## config.mk

```make
export PLATFORM = ihp-sg13g2
export DESIGN_NAME = aes_round_seq
export DESIGN_NICKNAME = d
export VERILOG_FILES = /design/src/rtl/aes_round_seq.sv
export SDC_FILE = /design/constraint.sdc
export NUM_CORES = 1
export LEC_CHECK = 0
export BUFFER_PORTS_ARGS = -buffer_cell sg13g2_buf_4
export CAP_MARGIN = 40
export CORE_AREA = 20 20 203 206
export CTS_CLUSTER_SIZE = 8
export DETAILED_ROUTE_END_ITERATION = 12
export DIE_AREA = 0 0 223 226
export GPL_ROUTABILITY_DRIVEN = 0
export PLACE_DENSITY = 0.93
export SYNTH_ARGS = -nofsm -noshare
export SYNTH_HDL_FRONTEND = slang
export SYNTH_SLANG_ARGS = --single-unit
```

## constraint.sdc

```tcl
create_clock -name clk -period 1.4 [get_ports clk]
set_input_delay 0.07 -clock clk [delete_from_list [all_inputs] [get_ports clk]]
set_output_delay 0.07 -clock clk [all_outputs]
set_load 0.01 [all_outputs]
```

## src/rtl/aes_round_seq.sv

```systemverilog
// aes_round_seq: iterative AES round sequencer driving an external round unit and key store.
// Optional `AES_SEQ_SELFCHECK_EN`: encrypt results are decrypted back and compared to the plaintext.
module aes_round_seq (
    input  logic         clk,
    input  logic         rst,
    input  logic         in_valid,
    output logic         in_ready,
    input  logic [127:0] din,
    input  logic         mode,
    input  logic [1:0]   key_len,
    output logic         out_valid,
    input  logic         out_ready,
    output logic [127:0] dout,
    output logic         busy,
    output logic         cfg_err,
    output logic         check_ok,
    output logic [3:0]   rk_idx,
    input  logic [127:0] rk_i,
    output logic [127:0] rnd_state,
    output logic         rnd_dec,
    output logic         rnd_final,
    input  logic [127:0] rnd_result
);

`ifdef AES_SEQ_SELFCHECK_EN
    typedef enum logic [1:0] {IDLE, ROUND, DONE, CHKLD} fsm_t;
`else
    typedef enum logic [1:0] {IDLE, ROUND, DONE} fsm_t;
`endif

    fsm_t         fsm_reg, fsm_next;
    logic [127:0] state_reg, state_next;
    logic [3:0]   r_reg, r_next;
    logic         dec_reg, dec_next;
    logic [3:0]   nr_reg, nr_next;
    logic [3:0]   nr_in;

`ifdef AES_SEQ_SELFCHECK_EN
    logic [127:0] plain_reg, plain_next;
    logic [127:0] cipher_reg, cipher_next;
    logic         chk_pass_reg, chk_pass_next;
`endif

    // Reserved key_len=3 runs as AES-128.
    assign nr_in     = (key_len == 2'd1) ? 4'd12 : (key_len == 2'd2) ? 4'd14 : 4'd10;
    assign rnd_state = state_reg;

    always_ff @(posedge clk) begin
        if (rst) begin
            fsm_reg      <= IDLE;
            state_reg    <= '0;
            r_reg        <= 4'd0;
            dec_reg      <= 1'b0;
            nr_reg       <= 4'd10;
`ifdef AES_SEQ_SELFCHECK_EN
            plain_reg    <= '0;
            cipher_reg   <= '0;
            chk_pass_reg <= 1'b0;
`endif
        end else begin
            fsm_reg      <= fsm_next;
            state_reg    <= state_next;
            r_reg        <= r_next;
            dec_reg      <= dec_next;
            nr_reg       <= nr_next;
`ifdef AES_SEQ_SELFCHECK_EN
            plain_reg    <= plain_next;
            cipher_reg   <= cipher_next;
            chk_pass_reg <= chk_pass_next;
`endif
        end
    end

    always_comb begin
        fsm_next      = fsm_reg;
        state_next    = state_reg;
        r_next        = r_reg;
        dec_next      = dec_reg;
        nr_next       = nr_reg;
`ifdef AES_SEQ_SELFCHECK_EN
        plain_next    = plain_reg;
        cipher_next   = cipher_reg;
        chk_pass_next = chk_pass_reg;
`endif
        in_ready      = 1'b0;
        out_valid     = 1'b0;
        busy          = 1'b1;
        cfg_err       = 1'b0;
        check_ok      = 1'b0;
        dout          = state_reg;
        rk_idx        = 4'd0;
        rnd_dec       = 1'b0;
        rnd_final     = 1'b0;

        case (fsm_reg)
            IDLE: begin
                busy     = 1'b0;
                in_ready = 1'b1;
                rk_idx   = mode ? nr_in : 4'd0;
                if (in_valid) begin
                    cfg_err    = ~rst & (key_len == 2'd3);
                    state_next = din ^ rk_i;
                    dec_next   = mode;
                    nr_next    = nr_in;
                    r_next     = 4'd1;
                    fsm_next   = ROUND;
`ifdef AES_SEQ_SELFCHECK_EN
                    chk_pass_next = 1'b0;
                    if (!mode)
                        plain_next = din;
`endif
                end
            end
            ROUND: begin
                rk_idx     = dec_reg ? (nr_reg - r_reg) : r_reg;
                rnd_dec    = dec_reg;
                rnd_final  = (r_reg == nr_reg);
                state_next = rnd_result;
                // r holds on the final round so it never passes 14.
                if (r_reg == nr_reg) begin
`ifdef AES_SEQ_SELFCHECK_EN
                    fsm_next = dec_reg ? DONE : CHKLD;
`else
                    fsm_next = DONE;
`endif
                end else begin
                    r_next = r_reg + 4'd1;
                end
            end
            DONE: begin
                out_valid = 1'b1;
`ifdef AES_SEQ_SELFCHECK_EN
                if (chk_pass_reg) begin
                    dout     = cipher_reg;
                    check_ok = (state_reg == plain_reg);
                end
`endif
                if (out_ready)
                    fsm_next = IDLE;
            end
`ifdef AES_SEQ_SELFCHECK_EN
            CHKLD: begin
                // Start the inverse pass from the ciphertext with the last round key.
                rk_idx        = nr_reg;
                cipher_next   = state_reg;
                state_next    = state_reg ^ rk_i;
                dec_next      = 1'b1;
                r_next        = 4'd1;
                chk_pass_next = 1'b1;
                fsm_next      = ROUND;
            end
`endif
            default: fsm_next = IDLE;
        endcase
    end

endmodule

```

== Word level (Yosys, flattened, before mapping) ==
Index checks and enable logic that the tools add are counted.

* $add $sub $neg: 2
* Eq/ne operators: 10
* Mux-type cells: 21
* Bitwise operators: 3
* Reduce and logical (&&, ||, !) cells: 6

{| class="wikitable"
|+ Operators by type and width
! operator !! number
|-
| 128-bit case mux with 2 select lines || 1
|-
| 128-bit two-way mux || 1
|-
| 128-bit bitwise XOR || 1
|-
| 4-bit two-way mux || 4
|-
| 4-bit case mux with 2 select lines || 2
|-
| 2-bit inequality test, second input constant || 4
|-
| 1-bit two-way mux || 7
|-
| 2-bit equality test, second input constant || 3
|-
| 2-bit two-way mux || 3
|-
| 3-bit two-way mux || 2
|-
| 2-bit case mux with 3 select lines || 1
|-
| 3-bit AND reduction || 2
|-
| 4-bit by 1-bit adder with 4-bit output, second input constant || 1
|-
| 2-bit by 1-bit equality test with 1-bit output, second input constant || 2
|-
| 4-bit equality test || 1
|-
| 2-bit AND reduction || 2
|-
| 4-bit subtractor || 1
|-
| 2-bit zero test || 1
|-
| 2-bit nonzero test || 1
|-
| 1-bit AND || 1
|-
| 1-bit inverter || 1
|}

* Register bits: 139
* Input port bits: 391
* Output and inout port bits: 267
* Logic and storage cells: 47

== Logic depth before layout (Yosys ltp) ==
Gate-level depths: netlist (run 1).

* Depth in word-level cells: 5
* Mapped depth: 8

== Least setup slack after synthesis (run 1) ==
OpenSTA, ideal clock, no wires.

* Path kind: reg-to-output
* Start: register fsm_reg[0]
* End: output cfg_err
* Data arrival time: 898 ps
* Slack: 432 ps
* Stages on the path, launching flop included: 8
* Path through: dfrbpq_1 > buf_8 > nor2_2 > and2_1 > buf_8 > buf_16 > buf_16 > and4_1

* Cells in the longest elaborated chain, start to end: 2

{| class="wikitable"
|+ RTL lines
! element !! line !! source
|-
| start: declaration || 31 || <nowiki>fsm_t fsm_reg, fsm_next;</nowiki>
|-
| start signal: assignment || 61 || <nowiki>fsm_reg <= fsm_next;</nowiki>
|-
| 2-bit zero test || 95 || <nowiki>case (fsm_reg)</nowiki>
|-
| 1-bit two-way mux || 95 ||
|-
| end: declaration || 15 || <nowiki>output logic cfg_err,</nowiki>
|}

No other way between the ends.

== Worst setup path after layout (run 1) ==
* Start: register fsm_reg[0]
* End: register state_reg[36], in the netlist dout[36]

* Cells in the longest elaborated chain, start to end: 3
* Elaborated cells between the ends (all ways): 6
* Classes of those cells: eq/ne (2); mux (1); reduce/logical (3)

{| class="wikitable"
|+ RTL lines
! element !! line !! source
|-
| 2-bit by 1-bit equality test with 1-bit output or 2-bit zero test (tied branches) || 95 ||
|-
| 2-bit nonzero test (no source line) or 2-bit inequality test (tied branches) || n/a ||
|-
| 2-bit AND reduction (no source line) || n/a ||
|-
| end signal: assignment || 62 || <nowiki>state_reg <= state_next;</nowiki>
|-
| end: declaration || 32 || <nowiki>logic [127:0] state_reg, state_next;</nowiki>
|}

Parallel ways exist; a longest one is shown, timed or not.
A chain may end at the register's enable or synchronous reset.

==> out/metrics.cfg, run 1 <==
[power]
leakage_nw=656
ir_drop_uv=6640
power_density_mw_per_mm2=472

[route]
drtAntennaViolNets=0
drtPass1Iterations=5
wirelength_um=84900
routed_via_density=6.48
metal4_length_um=12000
dr_total_vias=12500
drcViolationCount=0
wl_metal2_um=35900
wl_metal3_um=36700
drt_iter0_drc=1507
wl_per_cell_um=43.9

[die]
fp.dieH_um=226
taps=0
die_w_um=223
die-area_mm2=0.0504
coreArea_mm2=0.0331
pin_count=658
rows=48
start_util_pct=44.2

[critical_path]
worstPathRequired_ps=1610
reg2reg_depth=9
path_class=reg2reg
cp.arrival_ps=1620
worstSetupStartpointType=flip-flop
cp-end-kind=flip-flop
r2r_slack_ps=-5
crit_path_max_fanout=8
cp-startpoint=fsm_reg[0]
worstSetupEndpoint=dout[36]
r2r-end=dout[36]
reg2reg_from=fsm_reg[0]

[logic_synthesis]
synth-seq-cells=137
synth_comb_area_leader=compound AO/OA/AOI/OAI gates
avgSynthCellArea_um2=16.0
synthesis.instances=915
synth_seq_area_share_pct=45.9
synth-main-ff-cell=dfrbpq_1
synth_xor_area_share_pct=13.5
synth_area_mm2=0.0146
synth_compound_area_share_pct=18.6
synthMuxAreaShare_pct=0.124
ys_warn_count=1
synth_simple_gate_area_share_pct=8.68
ys_types=27

[timing]
fin_ws_ps=-4.56
max_slew_margin_pct=91.1
tightest_slew_ps=222
setup_violations=1
rsz0062_at_grt=true
hold_violations=0
whs_ps=22.0
drv_slew=0
drv_fanout=1
fmax_mhz=712
finClkSkew_ps=7.68
period_minus_slack_ps=1400
fin_crit_sh_pct=100

[cts]
h-tree-depth=5
insertion_delay_ps=360
cts_tree=built
clk_pin_slew_ps=30
clockBufferDepth=3
cts_root_buf=buf_8
clock_sinks=137
numCtsBuffers=49

[grt]
grt_start_max_net_pins=17
gr-total-overflow=0
grtUsageTotal_pct=21.1
grt_antenna_before_repair=0
grt_pass1_wl_um=114000
grt_pass1_vias=12000

[final_layout]
syn_to_final_growth_pct=104
largest_register_ffs=128
fin_nets=2320
drive_above_1_share_pct=38.9
layout_common_cells=659 x buf_4, 235 x dlygate4sd3_1, 138 x nand2_1, 137 x tiehi, 134 x xor2_1
n_antenna_cell=0
final_common_cell=buf_4

[place]
dp_slack_ps=49.2
hpwlAfterDp_um=50600
port_buffers=656

[hold_path]
hold_class=in2reg

[status]
status=finished with violations
failed_checks=fanout limit, setup timing

[job]
maxCapViolations=0

-- worst min-delay path by stage --
stage	from	endpoint	depth (start not counted)
after floorplan	mode	dec_reg	2
after global placement	rnd_result[109]	dout[109]	3
after detailed placement	rnd_result[69]	dout[69]	3
after CTS	din[92]	dout[92]	4
after global routing	din[20]	dout[20]	4
final	rk_i[19]	dout[19]	4
-- per-layer routing --
metal	up-vias	part of all wire, %	GRT usage [%]
Metal1	5030	-	-
Metal2	6054	42	49.4
Metal3	1405	43	31.6
Metal4	52	14	5.48
Metal5	-	0.40	0
-- worst max-delay path, cell delays in order, from the launching register on --
cell and delay, ps:
dfrbpq_2 210, buf_2 90, o21ai_1 90, buf_2 130
buf_8 100, buf_4 120, buf_2 100, buf_2 150
a22oi_1 120, a21oi_1 150
-- power breakdown --
part | internal (W) | switching (W)
registers | 0.00566 | 0.000261
clock network | 0.00341 | 0.00164
logic | 0.00182 | 0.00132
-- metrics by stage --
step | total power, W | TNS (ps) | util, % | cells | area (µm²)
after floorplan | 0.00673 | 0 | - | 1051 | 15600
after global placement | 0.00813 | 0 | 73.2 | 1626 | 24200
after detailed placement | 0.00821 | 0 | 73.2 | 1628 | 24200
after CTS | 0.0136 | 0 | 89.6 | 1923 | 29700
after global routing | 0.0144 | -139 | 90.2 | 1936 | 29900
final | 0.0141 | -4.56 | 90.2 | 1936 | 29900
-- synth_stat cells (2+ instances only) --
master / number / area (µm²)
buf_1: 149 / 1080
nand2_1: 139 / 1010
a21oi_1: 137 / 1240
dfrbpq_1: 137 / 6710
xor2_1: 134 / 1950
a22oi_1: 128 / 1390
buf_2: 20 / 181
buf_4: 11 / 160
buf_16: 8 / 363
inv_1: 7 / 38.1
nor2_1: 7 / 50.8
o21ai_1: 7 / 63.5
and2_1: 5 / 45.4
nand3_1: 5 / 45.4
buf_8: 4 / 94.3
nor3_1: 3 / 27.2
a221oi_1: 2 / 29.0
nor2b_1: 2 / 18.1
xnor2_1: 2 / 29.0
-- cells by family after synthesis --
kind of cell | Yosys count
AND/OR/NAND/NOR | 166
flip-flops | 137
XOR/XNOR | 136
buffers and inverters | 199
multiplexers | 1
other | 2
AO/OA/AOI/OAI | 274
-- area by class of cell --
cell class,count,area (µm²)
clock inverters,9,49.0
tie cells,138,1000
inverters,7,41.7
clock buffers,49,1500
flip-flops and latches,137,6720
fillers,677,3230
multi-input cells,577,6020
repair buffers,1019,14500
-- timing repair --
action / CTS / global route
pin swaps: 1 / 9
hold buffers: 235 / 1
endpoints found under the setup margin: 5 / 58
resized for setup: 7 / 19
setup buffers: 2 / 13
hold endpoints to repair: 133 / 1
(Power assumes the default switching activity.)
==> run 2, diff against run 1 <==
CORE_AREA = 20 20 207 210   (was 20 20 203 206)
CTS_BUF_LIST = sg13g2_buf_8   (was default)
DIE_AREA = 0 0 227 230   (was 0 0 223 226)
PLACE_DENSITY = 0.9   (was 0.93)
==> run 2 against run 1 <==
  * The flow finishes with violations (fanout limit)
  * Utilization shrank 10 points
  * Total power decreased by 11%
  * Clock-buffer cell count unchanged
  * Register-to-register slack improved by 90 ps
  * Final cell count fell by 6.0%
  * Sequential share of layout area increased by 1.8 points
  * Sequential power is essentially flat
  * Highest routed layer unchanged
==> out/metrics.cfg, run 2 (same netlist as run 1, synthesis figures left out) <==
[route]
drt_iter0_drc=893
wl_per_cell_um=38.9
drcViolationCount=0
dr_total_vias=10700
drtAntennaViolNets=0
routed_via_density=5.90
wirelength_um=70700
drtPass1Iterations=5

[timing]
drv_fanout=1
setup_tns_ps=0
drv_slew=0
rsz0062_at_grt=false
max_slew_margin_pct=90.6
period_minus_slack_ps=1320
fin_crit_sh_pct=94.3
finClkSkew_ps=4.80
setup_violations=0
fmax_mhz=757
hold_violations=0
whs_ps=53.4
tightest_slew_ps=235

[job]
maxCapViolations=0

[final_layout]
largest_register_ffs=128
fill_cells=1089
seqCellArea_mm2=0.00671
drive_above_1_share_pct=40.6
instances_no_fill=1819
finalInstanceArea_mm2=0.0276
multiInputGateArea_mm2=0.00600
final_common_cell=buf_4
layout_common_cells=658 x buf_4, 139 x nand2_1, 137 x tiehi, 136 x a21oi_1, 136 x dfrbpq_1
fin_nets=2203
syn_to_final_growth_pct=88.9
n_antenna_cell=0

[critical_path]
path_delay_family=compound AO/OA/AOI/OAI gates
worstPathRequired_ps=1330
path_buf_inv=2
crit_path_max_fanout=5
worstSetupStartpointType=flip-flop
crit_chain=inv_1 > a221oi_1 > nor2_1 > xnor2_1 > a21oi_1 > buf_4
max_stage_delay_ps=230
cp.arrival_ps=1250
path_class=reg2out
cp-end-kind=output pin
slowest_stage=dfrbpq_1

[cts]
insertion_delay_ps=300
cts_tree=built
clk_pin_slew_ps=30
clockBufferDepth=3
h-tree-depth=5
cts_root_buf=buf_8
clock_sinks=137
numCtsBuffers=49

[place]
port_buffers=656
dpl_cell_area_mm2=0.0243
hpwlAfterDp_um=50200
dp.cells=1627

[grt]
grt_start_max_net_pins=17
grt_pass1_wl_um=97500
grt_antenna_before_repair=0
grt_pass1_vias=10800
gr-total-overflow=0
grtUsageTotal_pct=17.3

[status]
status=finished with violations
failed_checks=fanout limit

[hold_path]
hold_class=in2reg

[power]
p_comb_share_pct=21.5
power.net_switching_w=0.00279
seq_power_share_pct=46.8
power_density_mw_per_mm2=456
ir_drop_uv=16900
leakage_nw=807
p_sw_share_pct=22.1
pwr-share-clk_pct=31.7
intPower_w=0.00982

[die]
die_w_um=227
fp.dieH_um=230
rows=49
taps=0
start_util_pct=42.3
die-area_mm2=0.0522
pin_count=658
coreArea_mm2=0.0346

[run 2: cell count changes in the layout (fill, tap and decap cells not counted), sizes merged]
cell         previous run  this run
dlygate4sd3           235       129
buf                   833       822
[run 2: timing repair]
| item | 4_1_cts | 5_1_grt |
|---|---|---|
| setup buffers | 0 | 5 |
| gates resized for setup | 1 | 4 |
| pin swaps | 0 | 1 |
| gates cloned | 0 | 0 |
| hold endpoints to repair | 129 | 0 |
| hold buffers | 129 | 0 |
| setup endpoints to repair | 1 | 6 |
[run 2: worst register-to-register path, stage delays in order (launching register included)]
cell,delay [ps]
dfrbpq_1,210
inv_1,110
o21ai_1,130
buf_8,160
buf_8,90
buf_1,180
a22oi_1,150
a21oi_2,140
[run 2: worst paths after layout]
check / from / endpoint / slack, ps / depth (start not counted)
setup reg to reg: fsm_reg[1] / dout[18] / 90 / 7
hold / removal: rk_i[14] / dout[14] / 50 / 4
hold reg to reg: dout[77] / dout[77] / 370 / 2
setup / recovery: r_reg[2] / rk_idx[3] / 80 / 6
[run 2: per-layer routing]
metal	up-vias	wire, µm	global-route usage [%]
Metal5	-	42	0
Metal1	4804	-	-
Metal2	5218	33500	42.7
Metal3	707	32100	26.9
Metal4	5	5070	1.60
[run 2: metrics by stage]
| step | setup slack (ps) | utilization [%] | power, W |
|---|---|---|---|
| finish | 79.3 | 79.9 | 0.0126 |
| global route | 9.49 | 79.9 | 0.0129 |
| CTS | 8.17 | 79.7 | 0.0123 |
| detailed placement | 60.2 | 70.2 | 0.00822 |
| global placement | 191 | 70.1 | 0.00816 |
| floorplan | 432 | - | 0.00673 |
[run 2: power groups by stage]
stage | sequential (W) | clock [W] | combinational, W
2_1_floorplan | 0.00585 | 0 | 0.000874
3_3_place_gp | 0.00590 | 0 | 0.00225
3_5_place_dp | 0.00591 | 0 | 0.00231
4_1_cts | 0.00587 | 0.00390 | 0.00257
5_1_grt | 0.00591 | 0.00417 | 0.00284
6_report | 0.00590 | 0.00400 | 0.00271
[run 2: area by class of cell]
cell class              count  share of cell area, %
inverters                   7                  0.138
tie cells                 138                   3.62
flip-flops and latches    137                   24.3
clock buffers              49                   4.18
repair buffers            902                   45.9
clock inverters             9                  0.177
multi-input cells         577                   21.7
